The PDK used here is ASAP7 with modified .lib files: the timing, capacitance and power values were changed, while the .lef, .gds and wire RC files are unchanged. All results below are for the modified .lib, and differ from what the original PDK gives.

File: src/rtl/output_buffer_1x1_ctrl_pkg.sv
// Shared geometry, address types and FSM state encoding for the 1x1-conv output buffer and its sequencer.
package output_buffer_1x1_ctrl_pkg;

    localparam int OUT_CHANNELS = 3;
    localparam int IN_WIDTH     = 5;
    localparam int IN_HEIGHT    = 5;
    localparam int PIXELS       = IN_WIDTH * IN_HEIGHT;
    localparam int DEPTH        = PIXELS * OUT_CHANNELS;
    localparam int WA_W         = $clog2(DEPTH);
    localparam int RA_W         = $clog2(PIXELS);
    localparam int DATA_W       = 8;

    typedef enum logic {FILL, DRAIN} state_t;

    typedef logic [WA_W-1:0] wa_t;
    typedef logic [RA_W-1:0] ra_t;

    // DEPTH and PIXELS are not powers of two, so wrap points are explicit compares.
    localparam wa_t WA_LAST = wa_t'(DEPTH - 1);
    localparam ra_t RA_LAST = ra_t'(PIXELS - 1);

endpackage

File: src/rtl/output_buffer_1x1_ctrl_if.sv
// Handshake and RAM-address bundle between the sequencer and its PE array, buffer RAM and downstream consumer.
interface output_buffer_1x1_ctrl_if;
    import output_buffer_1x1_ctrl_pkg::*;

    logic in_valid;
    logic in_ready;
    logic wr_en;
    wa_t  wr_addr;
    logic rd_en;
    ra_t  rd_addr;
    logic out_valid;
    logic out_ready;
    logic frame_done;
    logic busy_drain;

    modport master (
        input  in_valid, out_ready,
        output in_ready, wr_en, wr_addr, rd_en, rd_addr, out_valid, frame_done, busy_drain
    );

    modport slave (
        output in_valid, out_ready,
        input  in_ready, wr_en, wr_addr, rd_en, rd_addr, out_valid, frame_done, busy_drain
    );

endinterface

File: src/rtl/output_buffer_1x1_ctrl.sv
// Fill/drain sequencer for the output buffer: one scalar write per accepted beat, then one vector read per slot.
// Read latency 1 cycle; upstream stalled during drain; downstream stall freezes reads with data held in the RAM.
module output_buffer_1x1_ctrl
    import output_buffer_1x1_ctrl_pkg::*;
(
    input  logic                     clk,
    input  logic                     rst,
    output_buffer_1x1_ctrl_if.master bus
);

    state_t state;
    wa_t    wr_addr;
    ra_t    rd_addr;
    logic   all_issued;
    logic   out_valid;

    logic   wr_fire;
    logic   rd_fire;
    logic   last_accept;

    assign wr_fire     = bus.in_valid & (state == FILL);
    assign rd_fire     = (state == DRAIN) & ~all_issued & (~out_valid | bus.out_ready);
    assign last_accept = (state == DRAIN) & all_issued & out_valid & bus.out_ready;

    always_ff @(posedge clk or posedge rst) begin
        if (rst) begin
            state      <= FILL;
            wr_addr    <= '0;
            rd_addr    <= '0;
            all_issued <= 1'b0;
            out_valid  <= 1'b0;
        end else begin
            case (state)
                FILL: begin
                    if (wr_fire) begin
                        if (wr_addr == WA_LAST) begin
                            wr_addr    <= '0;
                            all_issued <= 1'b0;
                            state      <= DRAIN;
                        end else begin
                            wr_addr <= wr_addr + 1'b1;
                        end
                    end
                end
                DRAIN: begin
                    if (rd_fire) begin
                        // rd_addr wraps after the last pixel; all_issued stops further reads.
                        if (rd_addr == RA_LAST) begin
                            rd_addr    <= '0;
                            all_issued <= 1'b1;
                        end else begin
                            rd_addr <= rd_addr + 1'b1;
                        end
                        out_valid <= 1'b1;
                    end else if (bus.out_ready) begin
                        out_valid <= 1'b0;
                    end
                    if (last_accept) begin
                        rd_addr    <= '0;
                        all_issued <= 1'b0;
                        out_valid  <= 1'b0;
                        state      <= FILL;
                    end
                end
                default: state <= FILL;
            endcase
        end
    end

    assign bus.in_ready   = (state == FILL);
    assign bus.wr_en      = wr_fire;
    assign bus.wr_addr    = wr_addr;
    assign bus.rd_en      = rd_fire;
    assign bus.rd_addr    = rd_addr;
    assign bus.out_valid  = out_valid;
    assign bus.frame_done = last_accept;
    assign bus.busy_drain = (state == DRAIN);

endmodule
File: src/flat_wrapper.sv
// flat-port wrapper written by rule: the top's interface ports become plain ports
module output_buffer_1x1_ctrl_flat import output_buffer_1x1_ctrl_pkg::*;
  (clk, rst, bus_in_valid, bus_out_ready, bus_in_ready, bus_wr_en, bus_wr_addr, bus_rd_en, bus_rd_addr, bus_out_valid, bus_frame_done, bus_busy_drain);
  output_buffer_1x1_ctrl_if bus_i ();
  input  logic clk;
  input  logic rst;
  input wire logic [$bits(bus_i.in_valid)-1:0] bus_in_valid;
  input wire logic [$bits(bus_i.out_ready)-1:0] bus_out_ready;
  output wire logic [$bits(bus_i.in_ready)-1:0] bus_in_ready;
  output wire logic [$bits(bus_i.wr_en)-1:0] bus_wr_en;
  output wire logic [$bits(bus_i.wr_addr)-1:0] bus_wr_addr;
  output wire logic [$bits(bus_i.rd_en)-1:0] bus_rd_en;
  output wire logic [$bits(bus_i.rd_addr)-1:0] bus_rd_addr;
  output wire logic [$bits(bus_i.out_valid)-1:0] bus_out_valid;
  output wire logic [$bits(bus_i.frame_done)-1:0] bus_frame_done;
  output wire logic [$bits(bus_i.busy_drain)-1:0] bus_busy_drain;
  assign bus_i.in_valid = bus_in_valid;
  assign bus_i.out_ready = bus_out_ready;
  assign bus_in_ready = bus_i.in_ready;
  assign bus_wr_en = bus_i.wr_en;
  assign bus_wr_addr = bus_i.wr_addr;
  assign bus_rd_en = bus_i.rd_en;
  assign bus_rd_addr = bus_i.rd_addr;
  assign bus_out_valid = bus_i.out_valid;
  assign bus_frame_done = bus_i.frame_done;
  assign bus_busy_drain = bus_i.busy_drain;
  output_buffer_1x1_ctrl u_core (.clk(clk), .rst(rst), .bus(bus_i));
endmodule
File: config.mk
export PLATFORM = asap7
export DESIGN_NAME = output_buffer_1x1_ctrl_flat
export DESIGN_NICKNAME = d
export VERILOG_FILES = /design/src/rtl/output_buffer_1x1_ctrl_pkg.sv /design/src/rtl/output_buffer_1x1_ctrl_if.sv /design/src/rtl/output_buffer_1x1_ctrl.sv /design/src/flat_wrapper.sv
export SDC_FILE = /design/constraint.sdc
export NUM_CORES = 1
export LEC_CHECK = 0
export BC_NLDM_LIB_FILES = /design/modified/asap7sc7p5t_AO_RVT_FF_nldm_211120.lib /design/modified/asap7sc7p5t_INVBUF_RVT_FF_nldm_220122.lib /design/modified/asap7sc7p5t_OA_RVT_FF_nldm_211120.lib /design/modified/asap7sc7p5t_SIMPLE_RVT_FF_nldm_211120.lib /design/modified/asap7sc7p5t_SEQ_RVT_FF_nldm_220123.lib
export BUFFER_PORTS_ARGS = -buffer_cell BUFx3_ASAP7_75t_R
export CORE_ASPECT_RATIO = 0.7
export CORE_MARGIN = 2
export CORE_UTILIZATION = 40
export CORNER = BC
export CTS_CLUSTER_DIAMETER = 40
export DETAILED_ROUTE_END_ITERATION = 10
export HOLD_SLACK_MARGIN = 6.0
export PLACE_DENSITY_LB_ADDON = 0.05
export SLEW_MARGIN = 40
export SYNTH_ARGS = -nofsm -noshare
export SYNTH_HDL_FRONTEND = slang
export SYNTH_SLANG_ARGS = --single-unit
File: constraint.sdc
# times in ps, capacitances in fF
create_clock -name clk -period 250 [get_ports clk]
set_clock_uncertainty 20 [all_clocks]
set_input_delay 37.5 -clock clk [delete_from_list [all_inputs] [get_ports clk]]
set_output_delay 37.5 -clock clk [all_outputs]
set_load 2 [all_outputs]
File: asap7_excerpts/config.mk
# Excerpt of asap7/config.mk
# The design's config.mk overrides what is set with ?=.
export DONT_USE_CELLS          = *x1p*_ASAP7* *xp*_ASAP7*
export DONT_USE_CELLS          += SDF* ICG*
export IO_PLACER_H             ?= M4
export IO_PLACER_V             ?= M5
export MIN_ROUTING_LAYER       ?= M2
export MIN_CLK_ROUTING_LAYER   ?= M4
export MAX_ROUTING_LAYER       ?= M7
File: asap7_excerpts/tech.lef
# Excerpt of asap7/lef/asap7_tech_1x_201209.lef
LAYER M1
  TYPE ROUTING ;
  DIRECTION VERTICAL ;
  PITCH 0.036 ;
  WIDTH 0.018 ;
END M1
LAYER M2
  TYPE ROUTING ;
  DIRECTION HORIZONTAL ;
  WIDTH 0.018 ;
  PITCH 0.045 0.036 ;
END M2
LAYER M3
  TYPE ROUTING ;
  DIRECTION VERTICAL ;
  PITCH 0.036 ;
  WIDTH 0.018 ;
END M3
LAYER M4
  TYPE ROUTING ;
  DIRECTION HORIZONTAL ;
  PITCH 0.048 ;
  WIDTH 0.024 ;
END M4
LAYER M5
  TYPE ROUTING ;
  DIRECTION VERTICAL ;
  PITCH 0.048 ;
  WIDTH 0.024 ;
END M5
LAYER M6
  TYPE ROUTING ;
  DIRECTION HORIZONTAL ;
  PITCH 0.064 ;
  WIDTH 0.032 ;
END M6
LAYER M7
  TYPE ROUTING ;
  DIRECTION VERTICAL ;
  PITCH 0.064 ;
  WIDTH 0.032 ;
  TYPE ROUTING ;
  DIRECTION VERTICAL ;
END M7
# Excerpt of asap7/lef/asap7sc7p5t_28_R_1x_220121a.lef
SITE asap7sc7p5t
  CLASS CORE ;
  SIZE 0.054 BY 0.270 ;
END asap7sc7p5t
File: asap7_excerpts/setRC.tcl
# Excerpt of asap7/setRC.tcl
# Resistance in kohm and capacitance in fF, per um of wire. Final timing uses extracted values instead.
set_layer_rc -layer M2 -resistance 4.62311E-02 -capacitance 1.84542E-01
set_layer_rc -layer M3 -resistance 3.63251E-02 -capacitance 1.53955E-01
set_layer_rc -layer M4 -resistance 2.03083E-02 -capacitance 1.89434E-01
set_layer_rc -layer M5 -resistance 1.93005E-02 -capacitance 1.71593E-01
set_layer_rc -layer M6 -resistance 1.18619E-02 -capacitance 1.76146E-01
set_layer_rc -layer M7 -resistance 1.25311E-02 -capacitance 1.47030E-01
set_wire_rc -signal -resistance 3.23151E-02 -capacitance 1.73323E-01
set_wire_rc -clock -resistance 5.13971E-02 -capacitance 1.44549E-01
File: asap7_excerpts/modified/cells.lib
/* Modified .lib (not the original ASAP7 values) */
/* Excerpt of the modified library that the flow read. It holds, for a selection of cell families,
   the type with the most instances after synthesis (run 1). Some cells of the worst setup path
   after synthesis (run 1) are included. Some of that path's arcs have their delay table, with only
   the index points near the path's slews and loads. The other tables are samples, cut to their
   first index points. Units and nominal conditions, the same in each file, are given once.
   Everything else is left out. */
/* /design/modified/asap7sc7p5t_AO_RVT_FF_nldm_211120.lib (modified) */
library (asap7sc7p5t_AO_RVT_FF_nldm_211120) {
  delay_model : table_lookup;
  capacitive_load_unit (1,ff);
  leakage_power_unit : "1pW";
  time_unit : "1ps";
  voltage_unit : "1V";
  nom_voltage : 0.77;
  lu_table_template (delay_template_7x7_x1) {
    variable_1 : input_net_transition;
    variable_2 : total_output_net_capacitance;
  }
  cell (AO21x1_ASAP7_75t_R) {
    area : 0.08748;
    leakage_power () {
      value : 133.685;
    }
    pin (Y) {
      direction : output;
      function : "(A1 * A2) + (B)";
      max_capacitance : 46.08;
      timing () {
        related_pin : "A1";
        timing_sense : positive_unate;
        timing_type : combinational;
        cell_rise (delay_template_7x7_x1) {
          index_1 ("5, 10, 20");
          index_2 ("0.72, 1.44, 2.88");
          values ( \
            "10.3366, 12.2435, 15.659", \
            "11.0726, 12.9826, 16.3936", \
            "12.2912, 14.2362, 17.6834" \
          );
        }
      }
    }
    pin (A1) {
      direction : input;
      capacitance : 0.849411;
      rise_capacitance : 0.849411;
      fall_capacitance : 0.837888;
    }
    pin (A2) {
      direction : input;
      capacitance : 0.868817;
      rise_capacitance : 0.868817;
      fall_capacitance : 0.868581;
    }
    pin (B) {
      direction : input;
      capacitance : 0.869214;
      rise_capacitance : 0.858741;
      fall_capacitance : 0.869214;
    }
  }
}
/* /design/modified/asap7sc7p5t_INVBUF_RVT_FF_nldm_220122.lib (modified) */
library (asap7sc7p5t_INVBUF_RVT_FF_nldm_211120) {
  lu_table_template (delay_template_7x7_x1) {
    variable_1 : input_net_transition;
    variable_2 : total_output_net_capacitance;
  }
  power_lut_template (power_template_7x7_x1) {
    variable_1 : input_transition_time;
    variable_2 : total_output_net_capacitance;
  }
  cell (BUFx6f_ASAP7_75t_R) {
    area : 0.1458;
    leakage_power () {
      value : 605.358;
    }
    pin (Y) {
      direction : output;
      function : "A";
      max_capacitance : 184.32;
      timing () {
        related_pin : "A";
        timing_sense : positive_unate;
        timing_type : combinational;
        cell_rise (delay_template_7x7_x1) {
          index_1 ("20, 40");
          index_2 ("5.76, 11.52");
          values ( \
            "10.3701, 12.1541", \
            "12.5179, 14.3467" \
          );
        }
      }
    }
    pin (A) {
      direction : input;
      capacitance : 1.61312;
      rise_capacitance : 1.61312;
      fall_capacitance : 1.60884;
    }
  }
  cell (INVx1_ASAP7_75t_R) {
    area : 0.04374;
    leakage_power () {
      value : 77.9527;
    }
    pin (Y) {
      direction : output;
      function : "!A";
      max_capacitance : 46.08;
      timing () {
        related_pin : "A";
        timing_sense : negative_unate;
        timing_type : combinational;
        cell_rise (delay_template_7x7_x1) {
          index_1 ("5, 10, 20");
          index_2 ("0.72, 1.44, 2.88");
          values ( \
            "5.19954, 7.1766, 11.048", \
            "6.6792, 8.86013, 12.7141", \
            "8.7732, 11.6701, 16.235" \
          );
        }
      }
      internal_power () {
        related_pin : "A";
        rise_power (power_template_7x7_x1) {
          index_1 ("5, 10");
          index_2 ("0.72, 1.44, 2.88");
          values ( \
            "0.152992, 0.157567, 0.161322", \
            "0.147305, 0.150059, 0.152846" \
          );
        }
      }
    }
    pin (A) {
      direction : input;
      capacitance : 0.984551;
      rise_capacitance : 0.984496;
      fall_capacitance : 0.984551;
    }
  }
}
/* /design/modified/asap7sc7p5t_OA_RVT_FF_nldm_211120.lib (modified) */
library (asap7sc7p5t_OA_RVT_FF_nldm_211120) {
  lu_table_template (delay_template_7x7_x1) {
    variable_1 : input_net_transition;
    variable_2 : total_output_net_capacitance;
  }
  cell (OA21x2_ASAP7_75t_R) {
    area : 0.10206;
    leakage_power () {
      value : 149.175;
    }
    pin (Y) {
      direction : output;
      function : "(A1 * B) + (A2 * B)";
      max_capacitance : 92.16;
      timing () {
        related_pin : "A1";
        timing_sense : positive_unate;
        timing_type : combinational;
        cell_rise (delay_template_7x7_x1) {
          index_1 ("5, 10, 20");
          index_2 ("1.44, 2.88");
          values ( \
            "10.4149, 12.1", \
            "11.388, 13.0735", \
            "13.2539, 14.922" \
          );
        }
      }
    }
    pin (A1) {
      direction : input;
      capacitance : 0.723478;
      rise_capacitance : 0.71384;
      fall_capacitance : 0.723478;
    }
    pin (A2) {
      direction : input;
      capacitance : 0.758733;
      rise_capacitance : 0.758733;
      fall_capacitance : 0.758653;
    }
    pin (B) {
      direction : input;
      capacitance : 0.744496;
      rise_capacitance : 0.744496;
      fall_capacitance : 0.736225;
    }
  }
}
/* /design/modified/asap7sc7p5t_SIMPLE_RVT_FF_nldm_211120.lib (modified) */
library (asap7sc7p5t_SIMPLE_RVT_FF_nldm_250407) {
  lu_table_template (delay_template_7x7) {
    variable_1 : input_net_transition;
    variable_2 : total_output_net_capacitance;
  }
  power_lut_template (power_template_7x7) {
    variable_1 : input_transition_time;
    variable_2 : total_output_net_capacitance;
  }
  cell (AND2x2_ASAP7_75t_R) {
    area : 0.08748;
    cell_leakage_power : 116.979;
    leakage_power () {
      value : 116.979;
    }
    pin (Y) {
      direction : output;
      function : "(A * B)";
      max_capacitance : 92.16;
    }
    pin (A) {
      direction : input;
      capacitance : 0.610769;
      rise_capacitance : 0.610769;
      fall_capacitance : 0.598575;
    }
    pin (B) {
      direction : input;
      capacitance : 0.623172;
      rise_capacitance : 0.62223;
      fall_capacitance : 0.623172;
    }
  }
  cell (AND2x4_ASAP7_75t_R) {
    area : 0.1458;
    pin (Y) {
      direction : output;
      function : "(A * B)";
      max_capacitance : 184.32;
      timing () {
        related_pin : "B";
        timing_sense : positive_unate;
        timing_type : combinational;
        cell_rise (delay_template_7x7) {
          index_1 ("10, 20");
          index_2 ("2.88, 5.76, 11.52");
          values ( \
            "16.5917, 19.2583, 23.876", \
            "19.3504, 22.0327, 26.6489" \
          );
        }
      }
    }
    pin (A) {
      direction : input;
      capacitance : 1.21855;
      rise_capacitance : 1.21855;
      fall_capacitance : 1.19413;
    }
    pin (B) {
      direction : input;
      capacitance : 1.17428;
      rise_capacitance : 1.1722;
      fall_capacitance : 1.17428;
    }
  }
  cell (NAND2x2_ASAP7_75t_R) {
    area : 0.1458;
    cell_leakage_power : 258.503;
    leakage_power () {
      value : 258.503;
    }
    pin (Y) {
      direction : output;
      function : "(!A) + (!B)";
      max_capacitance : 92.16;
      timing () {
        related_pin : "A";
        timing_sense : negative_unate;
        timing_type : combinational;
        cell_fall (delay_template_7x7) {
          index_1 ("5, 10");
          index_2 ("1.44, 2.88");
          values ( \
            "4.96597, 6.29819", \
            "5.69539, 7.17834" \
          );
        }
      }
    }
    pin (A) {
      direction : input;
      capacitance : 2.5399;
      rise_capacitance : 2.5399;
      fall_capacitance : 2.46379;
    }
    pin (B) {
      direction : input;
      capacitance : 2.68833;
      rise_capacitance : 2.68372;
      fall_capacitance : 2.68833;
    }
  }
  cell (NOR2x1_ASAP7_75t_R) {
    area : 0.08748;
    cell_leakage_power : 68.8093;
    leakage_power () {
      value : 68.8093;
    }
    pin (Y) {
      direction : output;
      function : "(!A * !B)";
      max_capacitance : 46.08;
      timing () {
        related_pin : "A";
        timing_sense : negative_unate;
        timing_type : combinational;
        cell_rise (delay_template_7x7) {
          index_1 ("5, 10, 20");
          index_2 ("0.72, 1.44");
          values ( \
            "7.61952, 9.74092", \
            "8.98815, 11.1773", \
            "10.7514, 13.3614" \
          );
        }
      }
    }
    pin (A) {
      direction : input;
      capacitance : 1.37269;
      rise_capacitance : 1.32647;
      fall_capacitance : 1.37269;
    }
    pin (B) {
      direction : input;
      capacitance : 1.39128;
      rise_capacitance : 1.39128;
      fall_capacitance : 1.38881;
    }
  }
  cell (OR4x2_ASAP7_75t_R) {
    area : 0.11664;
    pin (Y) {
      direction : output;
      function : "(A) + (B) + (C) + (D)";
      max_capacitance : 92.16;
      timing () {
        related_pin : "D";
        timing_sense : positive_unate;
        timing_type : combinational;
        cell_fall (delay_template_7x7) {
          index_1 ("5, 10, 20");
          index_2 ("2.88, 5.76");
          values ( \
            "37.6736, 43.3378", \
            "38.5443, 44.2038", \
            "40.1264, 45.7898" \
          );
        }
      }
    }
    pin (A) {
      direction : input;
      capacitance : 0.650383;
      rise_capacitance : 0.650383;
      fall_capacitance : 0.649247;
    }
    pin (B) {
      direction : input;
      capacitance : 0.60783;
      rise_capacitance : 0.59625;
      fall_capacitance : 0.60783;
    }
    pin (C) {
      direction : input;
      capacitance : 0.605566;
      rise_capacitance : 0.593492;
      fall_capacitance : 0.605566;
    }
    pin (D) {
      direction : input;
      capacitance : 0.623418;
      rise_capacitance : 0.609853;
      fall_capacitance : 0.623418;
    }
  }
  cell (OR5x1_ASAP7_75t_R) {
    area : 0.11664;
    cell_leakage_power : 151.255;
    leakage_power () {
      value : 151.255;
    }
    pin (Y) {
      direction : output;
      function : "(A) + (B) + (C) + (D) + (E)";
      max_capacitance : 46.08;
    }
    pin (A) {
      direction : input;
      capacitance : 0.561667;
      rise_capacitance : 0.561667;
      fall_capacitance : 0.559782;
    }
    pin (B) {
      direction : input;
      capacitance : 0.517253;
      rise_capacitance : 0.505973;
      fall_capacitance : 0.517253;
    }
    pin (C) {
      direction : input;
      capacitance : 0.515269;
      rise_capacitance : 0.503442;
      fall_capacitance : 0.515269;
    }
    pin (D) {
      direction : input;
      capacitance : 0.515671;
      rise_capacitance : 0.502925;
      fall_capacitance : 0.515671;
    }
    pin (E) {
      direction : input;
      capacitance : 0.556033;
      rise_capacitance : 0.542474;
      fall_capacitance : 0.556033;
    }
  }
  cell (TIEHIx1_ASAP7_75t_R) {
    area : 0.04374;
    cell_leakage_power : 1.427;
    leakage_power () {
      value : 1.427;
    }
    pin (H) {
      direction : output;
      function : "1";
    }
  }
  cell (XNOR2x1_ASAP7_75t_R) {
    area : 0.17496;
    pin (Y) {
      direction : output;
      function : "(A * B) + (!A * !B)";
      max_capacitance : 46.08;
      timing () {
        related_pin : "B";
        timing_sense : non_unate;
        timing_type : combinational;
        cell_rise (delay_template_7x7) {
          index_1 ("10, 20, 40");
          index_2 ("0.72, 1.44");
          values ( \
            "7.47984, 9.13836", \
            "9.01512, 10.9512", \
            "11.3065, 13.6256" \
          );
        }
      }
    }
    pin (A) {
      direction : input;
      capacitance : 1.78209;
      rise_capacitance : 1.73477;
      fall_capacitance : 1.78209;
    }
    pin (B) {
      direction : input;
      capacitance : 1.80119;
      rise_capacitance : 1.78605;
      fall_capacitance : 1.80119;
    }
  }
  cell (XNOR2x2_ASAP7_75t_R) {
    area : 0.16038;
    cell_leakage_power : 402.893;
    leakage_power () {
      value : 402.893;
    }
    pin (Y) {
      direction : output;
      function : "(A * B) + (!A * !B)";
      max_capacitance : 92.16;
      internal_power () {
        related_pin : "B";
        rise_power (power_template_7x7) {
          index_1 ("5, 10");
          index_2 ("1.44, 2.88, 5.76");
          values ( \
            "1.34532, 1.36655, 1.38457", \
            "1.33247, 1.35243, 1.37155" \
          );
        }
      }
    }
    pin (A) {
      direction : input;
      capacitance : 1.14717;
      rise_capacitance : 1.14038;
      fall_capacitance : 1.14717;
    }
    pin (B) {
      direction : input;
      capacitance : 1.0752;
      rise_capacitance : 1.0752;
      fall_capacitance : 0.97331;
    }
  }
}
/* /design/modified/asap7sc7p5t_SEQ_RVT_FF_nldm_220123.lib (modified) */
library (asap7sc7p5t_SEQ_RVT_FF_nldm_220123) {
  lu_table_template (delay_template_7x7) {
    variable_1 : input_net_transition;
    variable_2 : total_output_net_capacitance;
  }
  power_lut_template (passive_power_template_7x1) {
    variable_1 : input_transition_time;
  }
  cell (DFFASRHQNx1_ASAP7_75t_R) {
    area : 0.37908;
    leakage_power () {
      value : 253.592;
    }
    pin (QN) {
      direction : output;
      function : "IQN";
      max_capacitance : 46.08;
      timing () {
        related_pin : "CLK";
        timing_sense : non_unate;
        timing_type : rising_edge;
        cell_rise (delay_template_7x7) {
          index_1 ("5, 10");
          index_2 ("1.44, 2.88, 5.76");
          values ( \
            "38.8568, 44.4532, 53.7441", \
            "40.321, 45.9201, 55.209" \
          );
        }
      }
    }
    pin (CLK) {
      direction : input;
      capacitance : 0.644035;
      rise_capacitance : 0.644035;
      fall_capacitance : 0.643786;
      internal_power () {
        when : "(!D * !RESETN * !SETN * !QN)";
        rise_power (passive_power_template_7x1) {
          index_1 ("5, 10");
          values ( \
            "0.377985, 0.372516" \
          );
        }
      }
    }
    pin (D) {
      direction : input;
      capacitance : 0.797989;
      rise_capacitance : 0.797989;
      fall_capacitance : 0.794254;
    }
    pin (RESETN) {
      direction : input;
      capacitance : 1.02772;
      rise_capacitance : 1.02772;
      fall_capacitance : 1.02439;
    }
    pin (SETN) {
      direction : input;
      capacitance : 1.49051;
      rise_capacitance : 1.4875;
      fall_capacitance : 1.49051;
    }
    ff (IQN,IQNN) {
      clear : "!SETN";
      clocked_on : "CLK";
      next_state : "!D";
      preset : "!RESETN";
    }
  }
}
Results with the modified .lib:
# Yosys cells after proc, flatten, opt, wreduce, memory -nomap -nowiden
# Cells that the tools add are included.
word_totals:
  wordCells: 46
  out_inout_bits: 18
  inputBits: 4
  register_bits: 15
classes:
  addsub: 2
  reduce_logical: 6
  bitwise_logic: 10
  n_eq_ne: 6
  mux: 17
op_table:
  columns: ["cell", "n"]
  rows:
  - ["$mux 5", 3]
  - ["$mux 1", 11]
  - ["$add 7x1->7 const B", 1]
  - ["$eq 7x7->1 const B", 1]
  - ["$mux 7", 1]
  - ["$and 1x1->1", 6]
  - ["$ne 3x3->1 const B", 2]
  - ["$reduce_and 2->1", 3]
  - ["$add 5x1->5 const B", 1]
  - ["$eq 5x5->1 const B", 1]
  - ["$ne 2x1->1 const B", 2]
  - ["$pmux 1 s2", 2]
  - ["$reduce_and 4->1", 1]
  - ["$not 1->1", 3]
  - ["$reduce_bool 3->1", 1]
  - ["$reduce_bool 2->1", 1]
  - ["$or 1x1->1", 1]

# Depth between registers and ports, before layout
# Gate-level depths: netlist (run 1).
logic_depth:
  word_depth: 6
  depth_mapped: 6
  mapped_depth_nobuf: 5

# Least setup slack after synthesis (run 1)
# OpenSTA, ideal clock, no wires.
synth_path:
  path_kind: "reg-to-reg"
  startpoint: "reg u_core.state, in the netlist u_core.bus.busy_drain"
  endpoint: "reg u_core.wr_addr[6], in the netlist u_core.bus.wr_addr[6]"
  required_time_ps: 216.0
  path_buffers: 1
  setup_slack_ps: 52.2
  synth_period_minus_slack_ps: 197.8
  path_stages_with_launch: 7
  arrival_time_ps: 163.8
  setup_ps: 14.0
  cell_sequence: "DFFASRHQNx1 > BUFx6f > NAND2x2 > OR4x2 > OR4x1 > XNOR2x1 > AND2x4"
synth_via:
  elab_chain_cells: 3
synth_lines:
  columns: ["element", "line_no", "text"]
  rows:
  - ["start: declaration", "output_buffer_1x1_ctrl.sv:11", "state_t state;"]
  - ["start signal: assignment", "output_buffer_1x1_ctrl.sv:27", "state <= FILL;"]
  - ["start signal: assignment", "output_buffer_1x1_ctrl.sv:39", "state <= DRAIN;"]
  - ["start signal: assignment", "output_buffer_1x1_ctrl.sv:62", "state <= FILL;"]
  - ["$not 1->1 (no line) *", null, null]
  - ["$and 1x1->1", "output_buffer_1x1_ctrl.sv:21", "assign wr_fire = bus.in_valid & (state == FILL);"]
  - ["$reduce_and 2->1 (no line) *", null, null]
  - ["end signal: assignment", "output_buffer_1x1_ctrl.sv:41", "wr_addr <= wr_addr + 1'b1;"]
  - ["end: declaration", "output_buffer_1x1_ctrl.sv:12", "wa_t wr_addr;"]
# Mark *: on every way between the ends. The rest lies on a longest branch, timed or not.
# A chain may end at the register's enable or synchronous reset.

# Worst setup path after layout (run 1)
layout_path:
  startpoint: "reg u_core.state, in the netlist u_core.bus.busy_drain"
  endpoint: "out bus_frame_done"
layout_via:
  elab_chain_cells: 3
layout_lines:
  columns: ["element", "line_no", "text"]
  rows:
  - ["$and 1x1->1 (3 in a row)", "output_buffer_1x1_ctrl.sv:23", "assign last_accept = (state == DRAIN) & all_issued & out_valid & bus.out_ready;"]
  - ["end: declaration", "flat_wrapper.sv:15", "output wire logic [$bits(bus_i.frame_done)-1:0] bus_frame_done;"]
# Every way passes these cells.

# Use of the excerpt's cells after synthesis (run 1)
synth_cells_by_type:
  columns: ["cell", "n", "area_um2"]
  rows:
  - ["INVx1", 20, 0.875]
  - ["DFFASRHQNx1", 15, 5.686]
  - ["XNOR2x2", 7, 1.123]
  - ["OA21x2", 5, 0.510]
  - ["AND2x2", 5, 0.437]
  - ["OR5x1", 3, 0.350]
  - ["AO21x1", 3, 0.262]
  - ["NOR2x1", 2, 0.175]
  - ["XNOR2x1", 1, 0.175]
  - ["AND2x4", 1, 0.146]
  - ["BUFx6f", 1, 0.146]
  - ["NAND2x2", 1, 0.146]
  - ["OR4x2", 1, 0.117]
  - ["TIEHIx1", 1, 0.044]
  - ["other types (11)", 19, 1.968]
  - ["total", 85, 12.160]

# Worst setup path after synthesis (run 1), arc by arc
# OpenSTA, ideal clock, no wires.
synth_launch:
  path_kind: "reg-to-reg"
  launch_clk_at_ps: 0.0
synth_arcs:
  columns: ["cell", "arc", "edge_in_out", "input_transition_ps", "load_fF", "arc_delay_ps"]
  rows:
  - ["DFFASRHQNx1", "CLK to QN", "rise to rise", 0.0, 3.61, 45.4]
  - ["BUFx6f", "A to Y", "rise to rise", 30.3, 7.94, 12.2]
  - ["NAND2x2", "A to Y", "rise to fall", 7.3, 2.80, 6.6]
  - ["OR4x2", "D to Y", "fall to fall", 8.2, 3.62, 39.7]
  - ["OR4x1", "D to Y", "fall to fall", 19.4, 1.80, 34.3]
  - ["XNOR2x1", "B to Y", "fall to rise", 17.1, 1.17, 9.7]
  - ["AND2x4", "B to Y", "rise to rise", 14.8, 0.80, 16.0]
synth_capture:
  arrival_time_ps: 163.8
  required_time_ps: 216.0
  setup_slack_ps: 52.2

Results with the modified .lib:
==> results.sh, run 1 <==
export IMPL_die_w_um=10.6
export IMPL_finalSetupViolations=0
export IMPL_period_share_pct=85.4
export IMPL_multi_input_area_um2=5.32
export IMPL_layout_drive_gt1_share_pct=40.7
export IMPL_pre_cts_ws_ps=47.7
export IMPL_syn_area_per_cell_um2=0.143
export IMPL_synth_largest_area_cell="DFFASRHQNx1"
export IMPL_grtUsageTotal_pct=3.20
export IMPL_post_drt_wl_per_cell_um=1.46
export IMPL_ioPinCount=22
export IMPL_syn_area_um2=12.2
export IMPL_yosysMostFrequentCell="INVx1"
export IMPL_gp_congestion=0.499
export IMPL_syn_inst=85
export IMPL_num_antenna_cells=0
export IMPL_end_kind="output pin"
export IMPL_max_freq_ghz=4.68
export IMPL_synthTopCellsByCount="INVx1 (20), DFFASRHQNx1 (15), XNOR2x2 (7)"
export IMPL_crit_path_cell_trace="BUFx3, OR4x1, INVx1, BUFx3"
export IMPL_initial_core_util_pct=43.1
export IMPL_worstMarginPinSlew_ps=111
export IMPL_cts_tree="built"
export IMPL_nets=128
export IMPL_seq_area_um2=5.69
export IMPL_hold_buffers=0
export IMPL_cp_required_ps=193
export IMPL_worstSetupStartpointType="flop"
export IMPL_cts_resized=0
export IMPL_synth_flop_cell="DFFASRHQNx1"
export IMPL_fin_ws_ps=36.5
export IMPL_critPathMaxStageDelay_ps=49
export IMPL_drt_pre_antenna_iters=2
export IMPL_grt_pass1_vias=793
export IMPL_dieArea_um2=91.2
export IMPL_hold_viol_final=0
export IMPL_synth_cell_types=25
export IMPL_die_y_um=8.61
export IMPL_min_period_ps=214
export IMPL_totalNegativeSetupSlack_ps=0
export IMPL_grt_start_max_net_pins=16
export IMPL_synth_top_area_share_pct=46.8
export IMPL_std_cell_rows=16
export IMPL_maxCapViolations=0
export IMPL_fin_hold_ws_ps=17.6
export IMPL_drt_total_wl_um=226
export IMPL_post_cts_setup_buffers=0
export IMPL_worstPathMaxFanout=8
export IMPL_grt_ovfl_total=0
export IMPL_ys_warn_count=1
export IMPL_area_delta_synth_final_pct=29.0
export IMPL_clockBufferDepth=2
export IMPL_clkTransAtPathRegs_ps=13
export IMPL_clock_sinks=15
export IMPL_finalMaxSlewViolations=0
export IMPL_synth_area_top_cells="DFFASRHQNx1 (47%), XNOR2x2 (9.2%), INVx1 (7.2%), OA21x2 (4.2%), AND2x2 (3.6%)"
export IMPL_port_buffers=21
export IMPL_cts_buffers=3
export IMPL_critPathSlowestCell="DFFASRHQNx1"
export IMPL_post_place_cells=151
export IMPL_fp_coreArea_um2=28.2
export IMPL_rsz0062_at_grt="no"
export IMPL_cpMostUsedCell="BUFx3"
export IMPL_viasPerCell=5.28
export IMPL_yosysSeqAreaShare_pct=46.8
export IMPL_clk_latency_ps=20
export IMPL_final_antenna_net_count=0
export IMPL_first_iter_violations=10
export IMPL_layout_cells_non_filler=155
export IMPL_ys_ff_latch=15
export IMPL_final_util_pct=55.6
export IMPL_ys_async_sr_fraction_pct=100
export IMPL_drcViolationCount=0
export IMPL_crit_arrival_ps=156
export IMPL_dr_wl_m3_um=99
export IMPL_p_per_area_mw_per_mm2=36100
export IMPL_critPathKind="flop to output pin"
export IMPL_vias=818
export IMPL_grt_pass1_wl_um=372
export IMPL_n_fill_cell=168
export IMPL_htree_levels=1
export IMPL_leakage_nw=16.4
export IMPL_status="finished clean"
export IMPL_wl_m4_um=20
export IMPL_wl_m2_um=96
export IMPL_hold_class="primary input to asynchronous set/reset pin"
export IMPL_root_buffer="BUFx2"
export IMPL_hpwlAfterDp_um=199
export IMPL_slew_headroom_pct=65.2
export IMPL_vdd_drop_max_uv=5500
-- cells by family (layout without fill, tap and decap cells) --
| kind of cell | after synthesis | after routing | synth area share, % |
|---|---|---|---|
| xor+xnor | 8 | 8 | 10.7 |
| flops | 15 | 15 | 46.8 |
| buf+inv | 22 | 46 | 9.11 |
| compound gates | 12 | 12 | 10.3 |
| simple gates | 27 | 27 | 22.8 |
| other cells | 1 | 15 | 0.360 |
-- routing by layer --
layer	share of wire (%)	track usage, %	up-vias
M5	4.4	1.30	0
M6	0	0	0
M1	-	-	330
M3	44	5.88	47
M2	42	6.91	426
M4	8.8	1.61	15
M7	0	0	-
-- path summary, 6_finish.rpt --
path	start	end	slack, ps	cells past startpoint
setup / recovery	u_core.bus.busy_drain	bus_frame_done	36	4
hold / removal	rst	u_core.bus.wr_addr[4]	18	2
setup reg to reg	u_core.bus.wr_addr[4]	u_core.all_issued	45	5
hold reg to reg	u_core.bus.busy_drain	u_core.bus.busy_drain	31	2
max in group asynchronous	rst	u_core.bus.wr_addr[0]	173	2
min in group clk	bus_out_ready	u_core.bus.out_valid	21	4
-- critical path, delay by kind of cell (launching register included) --
family / cells / cell delay, ps
flip-flops: 1 / 49
buffers and inverters: 3 / 44
AND/OR/NAND/NOR: 1 / 43
-- final cells by class --
class | count | area share [%]
multi-input combinational | 47 | 33.9
timing repair buffer | 22 | 12.3
sequential | 15 | 36.2
tap | 32 | 5.95
inverter | 20 | 5.58
tie | 15 | 4.18
clock buffer | 4 | 1.86
-- per-stage QoR --
step | instance area [µm²] | total power [mW]
after floorplan | 12.8 | 0.448
after global placement | 15.4 | 0.524
after detailed placement | 15.4 | 0.526
after CTS | 15.7 | 0.571
after global routing | 15.7 | 0.587
final | 15.7 | 0.566
-- power breakdown --
| part | total (mW) | switching (mW) | internal (mW) | leakage (nW) |
|---|---|---|---|---|
| Combinational | 0.299 | 0.139 | 0.160 | 13.7 |
| Sequential | 0.221 | 0.0511 | 0.169 | 2.32 |
| Clock | 0.0465 | 0.0323 | 0.0143 | 0.404 |
| Total | 0.566 | 0.222 | 0.344 | 16.4 |
-- sequential cells by signal (all words and copies together) (netlist names) --
register and cells:
u_core.bus.out_valid 1, u_core.bus.busy_drain 1, u_core.bus.rd_addr 5, u_core.all_issued 1, u_core.bus.wr_addr 7
-- cell usage in the layout, fill, tap and decap left out, drive strengths merged --
cell type,Yosys,final
AO22,1,1
NOR2,2,2
AO21,3,3
OR4,4,4
OR2,1,1
AOI21,1,1
OR5,3,3
AND3,4,4
TIEHI,1,15
BUF,2,26
NAND2,2,2
OR3,5,5
DFFASRHQN,15,15
XNOR2,8,8
INV,20,20
OAI21,2,2
OA21,5,5
AND2,6,6
(Power assumes the default switching activity.)
==> inputs of run 2 (changes only) <==
==> constraint.sdc (replaced) <==
# times in ps, capacitances in fF
create_clock -name clk -period 240 [get_ports clk]
set_clock_uncertainty 20 [all_clocks]
set_input_delay 36 -clock clk [delete_from_list [all_inputs] [get_ports clk]]
set_output_delay 36 -clock clk [all_outputs]
set_load 2 [all_outputs]
Results with the modified .lib:
==> run 2 against run 1 <==
Against the previous run:
- count of clock-buffer cells in the layout stayed put
- worst hold slack worse by 1.4 ps
- die area stayed put
- first-iteration DRC count grew to 3.6 times the previous value
- non-clock buffer count stayed put
- global-route usage is 0.17 points higher
- design area stayed put
- flip-flop and latch count stayed put
- clock power is 6.5% higher
- critical path depth stayed put
- wire length is 3.1% higher
- critical endpoint unchanged
- largest cell class unchanged
==> results.sh, run 2 (synthesis results as in run 1) <==
export IMPL_viasPerCell=5.46
export IMPL_p_per_area_mw_per_mm2=37700
export IMPL_slew_headroom_pct=64.8
export IMPL_pre_cts_ws_ps=37.8
export IMPL_vdd_drop_max_uv=5430
export IMPL_std_cell_rows=16
export IMPL_p_total_uw=591
export IMPL_end_kind="output pin"
export IMPL_initial_core_util_pct=43.1
export IMPL_drt_total_wl_um=233
export IMPL_finalMaxSlewViolations=0
export IMPL_leakage_nw=16.4
export IMPL_layout_cells_non_filler=155
export IMPL_status="finished clean"
export IMPL_htree_levels=1
export IMPL_final_antenna_net_count=0
export IMPL_cts_buffers=3
export IMPL_crit_arrival_ps=157
export IMPL_vias=847
export IMPL_die_y_um=8.61
export IMPL_maxCapViolations=0
export IMPL_layout_commonest_cell="BUFx3"
export IMPL_top_regs="u_core.bus.wr_addr (7), u_core.bus.rd_addr (5)"
export IMPL_cp_startpoint="u_core.bus.busy_drain"
export IMPL_post_cts_setup_buffers=0
export IMPL_max_freq_ghz=4.69
export IMPL_grtUsageTotal_pct=3.37
export IMPL_area_delta_synth_final_pct=29.0
export IMPL_first_iter_violations=36
export IMPL_cp_required_ps=184
export IMPL_clkTransAtPathRegs_ps=13
export IMPL_cts_tree="built"
export IMPL_drcViolationCount=0
export IMPL_worstSetupStartpointType="flop"
export IMPL_grt_start_max_net_pins=16
export IMPL_n_fill_cell=152
export IMPL_hold_buffers=0
export IMPL_worstMarginPinSlew_ps=113
export IMPL_final_area_um2=15.7
export IMPL_drt_pre_antenna_iters=3
export IMPL_cts_resized=0
export IMPL_layout_common_cells="BUFx3 (22), INVx1 (20), DFFASRHQNx1 (15), TIEHIx1 (15), XNOR2x2 (7)"
export IMPL_gp_congestion=0.511
export IMPL_die_w_um=10.6
export IMPL_clock_sinks=15
export IMPL_post_drt_wl_per_cell_um=1.50
export IMPL_finalSetupViolations=0
export IMPL_clk_latency_ps=20
export IMPL_largest_register="u_core.bus.wr_addr"
export IMPL_dieArea_um2=91.2
export IMPL_fin_ws_ps=26.6
export IMPL_hold_class="primary input to asynchronous set/reset pin"
export IMPL_grt_pass1_vias=759
export IMPL_min_period_ps=213
export IMPL_hold_viol_final=0
export IMPL_ioPinCount=22
export IMPL_root_buffer="BUFx2"
export IMPL_post_place_cells=151
export IMPL_period_share_pct=88.9
export IMPL_hpwlAfterDp_um=197
export IMPL_critPathKind="flop to output pin"
export IMPL_layout_drive_gt1_share_pct=40.7
export IMPL_grt_ovfl_total=0
export IMPL_timing_rr_start="u_core.bus.wr_addr[4]"
export IMPL_fp_coreArea_um2=28.2
export IMPL_grt_pass1_wl_um=382
export IMPL_clockBufferDepth=2
export IMPL_port_buffers=21
export IMPL_worstPathMaxFanout=8
export IMPL_rsz0062_at_grt="no"
export IMPL_num_antenna_cells=0
export IMPL_placed_area_um2=15.4
export IMPL_largest_reg_flops=7
export IMPL_totalNegativeSetupSlack_ps=0
export IMPL_nets=128
[run 2: layout make-up]
type | count | area, µm² | share of cell area [%]
timing repair buffer | 22 | 1.92 | 12.3
inverter | 20 | 0.875 | 5.58
clock buffer | 4 | 0.292 | 1.86
tie | 15 | 0.656 | 4.18
sequential | 15 | 5.69 | 36.2
tap | 32 | 0.933 | 5.95
multi-input combinational | 47 | 5.32 | 33.9
[run 2: power breakdown]
part | switching (mW) | total, mW | internal [mW]
Sequential | 0.0539 | 0.230 | 0.177
Clock | 0.0347 | 0.0495 | 0.0149
Combinational | 0.144 | 0.311 | 0.166
Total | 0.233 | 0.591 | 0.358
[run 2: worst paths after layout]
path,depth (start not counted),end,slack [ps]
max,4,bus_frame_done,27
min,2,u_core.bus.wr_addr[6],16
max reg2reg,5,u_core.all_issued,34
min reg2reg,2,u_core.bus.busy_drain,31
max in group asynchronous,2,u_core.bus.out_valid,165
min in group clk,4,u_core.bus.out_valid,19
[run 2: per-layer routing]
layer | global-route usage (%) | routed length (µm) | up-vias
M7 | 0 | 0 | -
M6 | 0 | 0 | 0
M5 | 1.25 | 10 | 0
M4 | 1.92 | 25 | 15
M3 | 5.68 | 103 | 50
M2 | 7.77 | 94 | 452
M1 | - | - | 330
[run 2: worst max-delay path: stages (launching register included)]
cell	delay, ps
DFFASRHQNx1	49
BUFx3	15
OR4x1	42
INVx1	20
BUFx3	11
[run 2: stage by stage]
step                hold slack, ps  util [%]
floorplan                     28.8         -
global placement              31.0      54.5
detailed placement            30.6      54.5
CTS                           17.2      55.6
global route                  19.0      55.6
finish                        16.2      55.6
==> inputs of run 3 (changes only) <==
--- a/config.mk
+++ b/config.mk
@@ -6,15 +6,14 @@
 export NUM_CORES = 1
 export LEC_CHECK = 0
 export BC_NLDM_LIB_FILES = /design/modified/asap7sc7p5t_AO_RVT_FF_nldm_211120.lib /design/modified/asap7sc7p5t_INVBUF_RVT_FF_nldm_220122.lib /design/modified/asap7sc7p5t_OA_RVT_FF_nldm_211120.lib /design/modified/asap7sc7p5t_SIMPLE_RVT_FF_nldm_211120.lib /design/modified/asap7sc7p5t_SEQ_RVT_FF_nldm_220123.lib
-export BUFFER_PORTS_ARGS = -buffer_cell BUFx3_ASAP7_75t_R
 export CORE_ASPECT_RATIO = 0.7
 export CORE_MARGIN = 2
-export CORE_UTILIZATION = 40
+export CORE_UTILIZATION = 25
 export CORNER = BC
 export CTS_CLUSTER_DIAMETER = 40
 export DETAILED_ROUTE_END_ITERATION = 10
+export DONT_BUFFER_PORTS = 1
 export HOLD_SLACK_MARGIN = 6.0
-export PLACE_DENSITY_LB_ADDON = 0.05
 export SLEW_MARGIN = 40
 export SYNTH_ARGS = -nofsm -noshare
 export SYNTH_HDL_FRONTEND = slang
Results with the modified .lib:
==> run 3 against run 2 <==
Against the previous run:
- design area fell by 9.9%
- core utilization fell by 25 points
- worst setup slack improved by 2.9 ps
- wire length rose by 1.7%
- clock power rose by 1%
- global-route usage fell by 0.92 points
- die area rose by 33%
- final cell count fell by 7.1%
- first-iteration DRC count fell by 75%
- via count fell by 7.9%
- largest power group unchanged
==> results.sh, run 3 (synthesis results as in run 1) <==
export IMPL_critPathMaxStageDelay_ps=57
export IMPL_final_antenna_net_count=0
export IMPL_hold_buffers=0
export IMPL_fin_hold_ws_ps=10.7
export IMPL_drt_total_wl_um=237
export IMPL_finalMaxSlewViolations=0
export IMPL_n_fill_cell=219
export IMPL_worstReg2RegEnd="u_core.all_issued"
export IMPL_dieArea_um2=121
export IMPL_crit_family="simple AND/OR/NAND/NOR gates"
export IMPL_std_cell_rows=21
export IMPL_cts_buffers=3
export IMPL_vias=780
export IMPL_end_kind="flop"
export IMPL_post_place_cells=140
export IMPL_num_antenna_cells=0
export IMPL_holdCritStartpoint="bus_out_ready"
export IMPL_slew_headroom_pct=63.9
export IMPL_totalNegativeSetupSlack_ps=0
export IMPL_layout_commonest_cell="INVx1"
export IMPL_pre_cts_ws_ps=29.4
export IMPL_final_util_pct=30.2
export IMPL_die_y_um=9.84
export IMPL_r2r_cells=5
export IMPL_critPathSlowestCell="OR5x1"
export IMPL_maxCapViolations=0
export IMPL_status="finished clean"
export IMPL_grt_pass1_wl_um=367
export IMPL_crit_arrival_ps=199
export IMPL_wl_m2_um=74
export IMPL_post_cts_setup_buffers=0
export IMPL_clk_latency_ps=20
export IMPL_hold_viol_final=0
export IMPL_multi_input_area_um2=5.32
export IMPL_grtUsageTotal_pct=2.45
export IMPL_ioPinCount=22
export IMPL_layout_common_cells="INVx1 (20), DFFASRHQNx1 (15), TIEHIx1 (15)"
export IMPL_clock_sinks=15
export IMPL_largest_register="u_core.bus.wr_addr"
export IMPL_clkTransAtPathRegs_ps=14
export IMPL_grt_start_max_net_pins=16
export IMPL_final_area_um2=14.1
export IMPL_placed_area_um2=13.9
export IMPL_worstMarginPinSlew_ps=116
export IMPL_wl_m4_um=19
export IMPL_seq_area_um2=5.69
export IMPL_p_per_area_mw_per_mm2=37900
export IMPL_layout_cells_non_filler=144
export IMPL_regToRegSetupSlack_ps=29
export IMPL_grt_ovfl_total=0
export IMPL_viasPerCell=5.42
export IMPL_post_drt_wl_per_cell_um=1.65
export IMPL_finalSetupViolations=0
export IMPL_timing_rr_start="u_core.bus.wr_addr[4]"
export IMPL_nets=107
export IMPL_grt_pass1_vias=716
export IMPL_path_buf_inv=1
export IMPL_initial_core_util_pct=26.0
export IMPL_htree_levels=1
export IMPL_worstPathMaxFanout=7
export IMPL_rsz0062_at_grt="no"
export IMPL_crit_path_cell_trace="INVx1, OR4x1, OR5x1, AOI21x1, OA21x2"
export IMPL_clockBufferDepth=2
export IMPL_whs_path_depth=3
export IMPL_port_buffers=0
export IMPL_gp_congestion=0.502
export IMPL_cts_tree="built"
export IMPL_cts_resized=0
export IMPL_largest_reg_flops=7
export IMPL_max_freq_ghz=4.75
export IMPL_die_w_um=12.3
export IMPL_p_total_uw=535
export IMPL_whs_endpoint="u_core.bus.out_valid"
export IMPL_hpwlAfterDp_um=197
export IMPL_vdd_drop_max_uv=5800
export IMPL_area_delta_synth_final_pct=16.3
export IMPL_critPathKind="flop to flop"
export IMPL_root_buffer="BUFx2"
export IMPL_top_regs="u_core.bus.wr_addr (7), u_core.bus.rd_addr (5)"
export IMPL_first_iter_violations=9
export IMPL_drcViolationCount=0
export IMPL_cp_required_ps=229
export IMPL_layout_drive_gt1_share_pct=28.4
export IMPL_worstSetupStartpointType="flop"
export IMPL_dr_wl_m3_um=115
export IMPL_fp_coreArea_um2=46.8
export IMPL_drt_pre_antenna_iters=2
export IMPL_fin_ws_ps=29.5
export IMPL_leakage_nw=12.9
export IMPL_period_share_pct=87.7
export IMPL_hold_class="primary input to flop"
export IMPL_min_period_ps=211
[run 3: routing by layer]
layer / part of all wire (%) / global-route usage [%]
M7: 0 / 0
M6: 0 / 0
M5: 11 / 2.08
M4: 8.0 / 0.857
M3: 49 / 4.87
M2: 31 / 4.25
[run 3: worst max path at each step]
| stage | startpoint | end | slack, ps | depth (start not counted) |
|---|---|---|---|---|
| global placement | u_core.bus.wr_addr[4] | u_core.all_issued | 33 | 5 |
| global route | u_core.bus.wr_addr[4] | u_core.all_issued | 21 | 5 |
| finish | u_core.bus.wr_addr[4] | u_core.all_issued | 29 | 5 |
| CTS | u_core.bus.wr_addr[4] | u_core.all_issued | 28 | 5 |
| detailed placement | u_core.bus.wr_addr[4] | u_core.all_issued | 29 | 5 |
| floorplan | u_core.bus.busy_drain | u_core.bus.wr_addr[6] | 42 | 6 |
[run 3: tightest hold or removal path, delay by kind of cell]
kind                   cells  cell delay [ps]
AOI/OAI and AO/OA          2               21
buffers and inverters      1                5
[run 3: final cells by class]
type,count,share of cell area [%]
Sequential cell,15,40.2
Multi-Input combinational cell,47,37.6
Tap cell,42,8.66
Inverter,20,6.19
Tie cell,15,4.64
Clock buffer,4,2.06
Timing Repair Buffer,1,0.619
[run 3: power by group]
group	internal (mW)	total [mW]	switching (mW)
sequential	0.176	0.231	0.0541
combinational	0.128	0.255	0.127
clock	0.0149	0.0502	0.0354
total	0.319	0.535	0.216
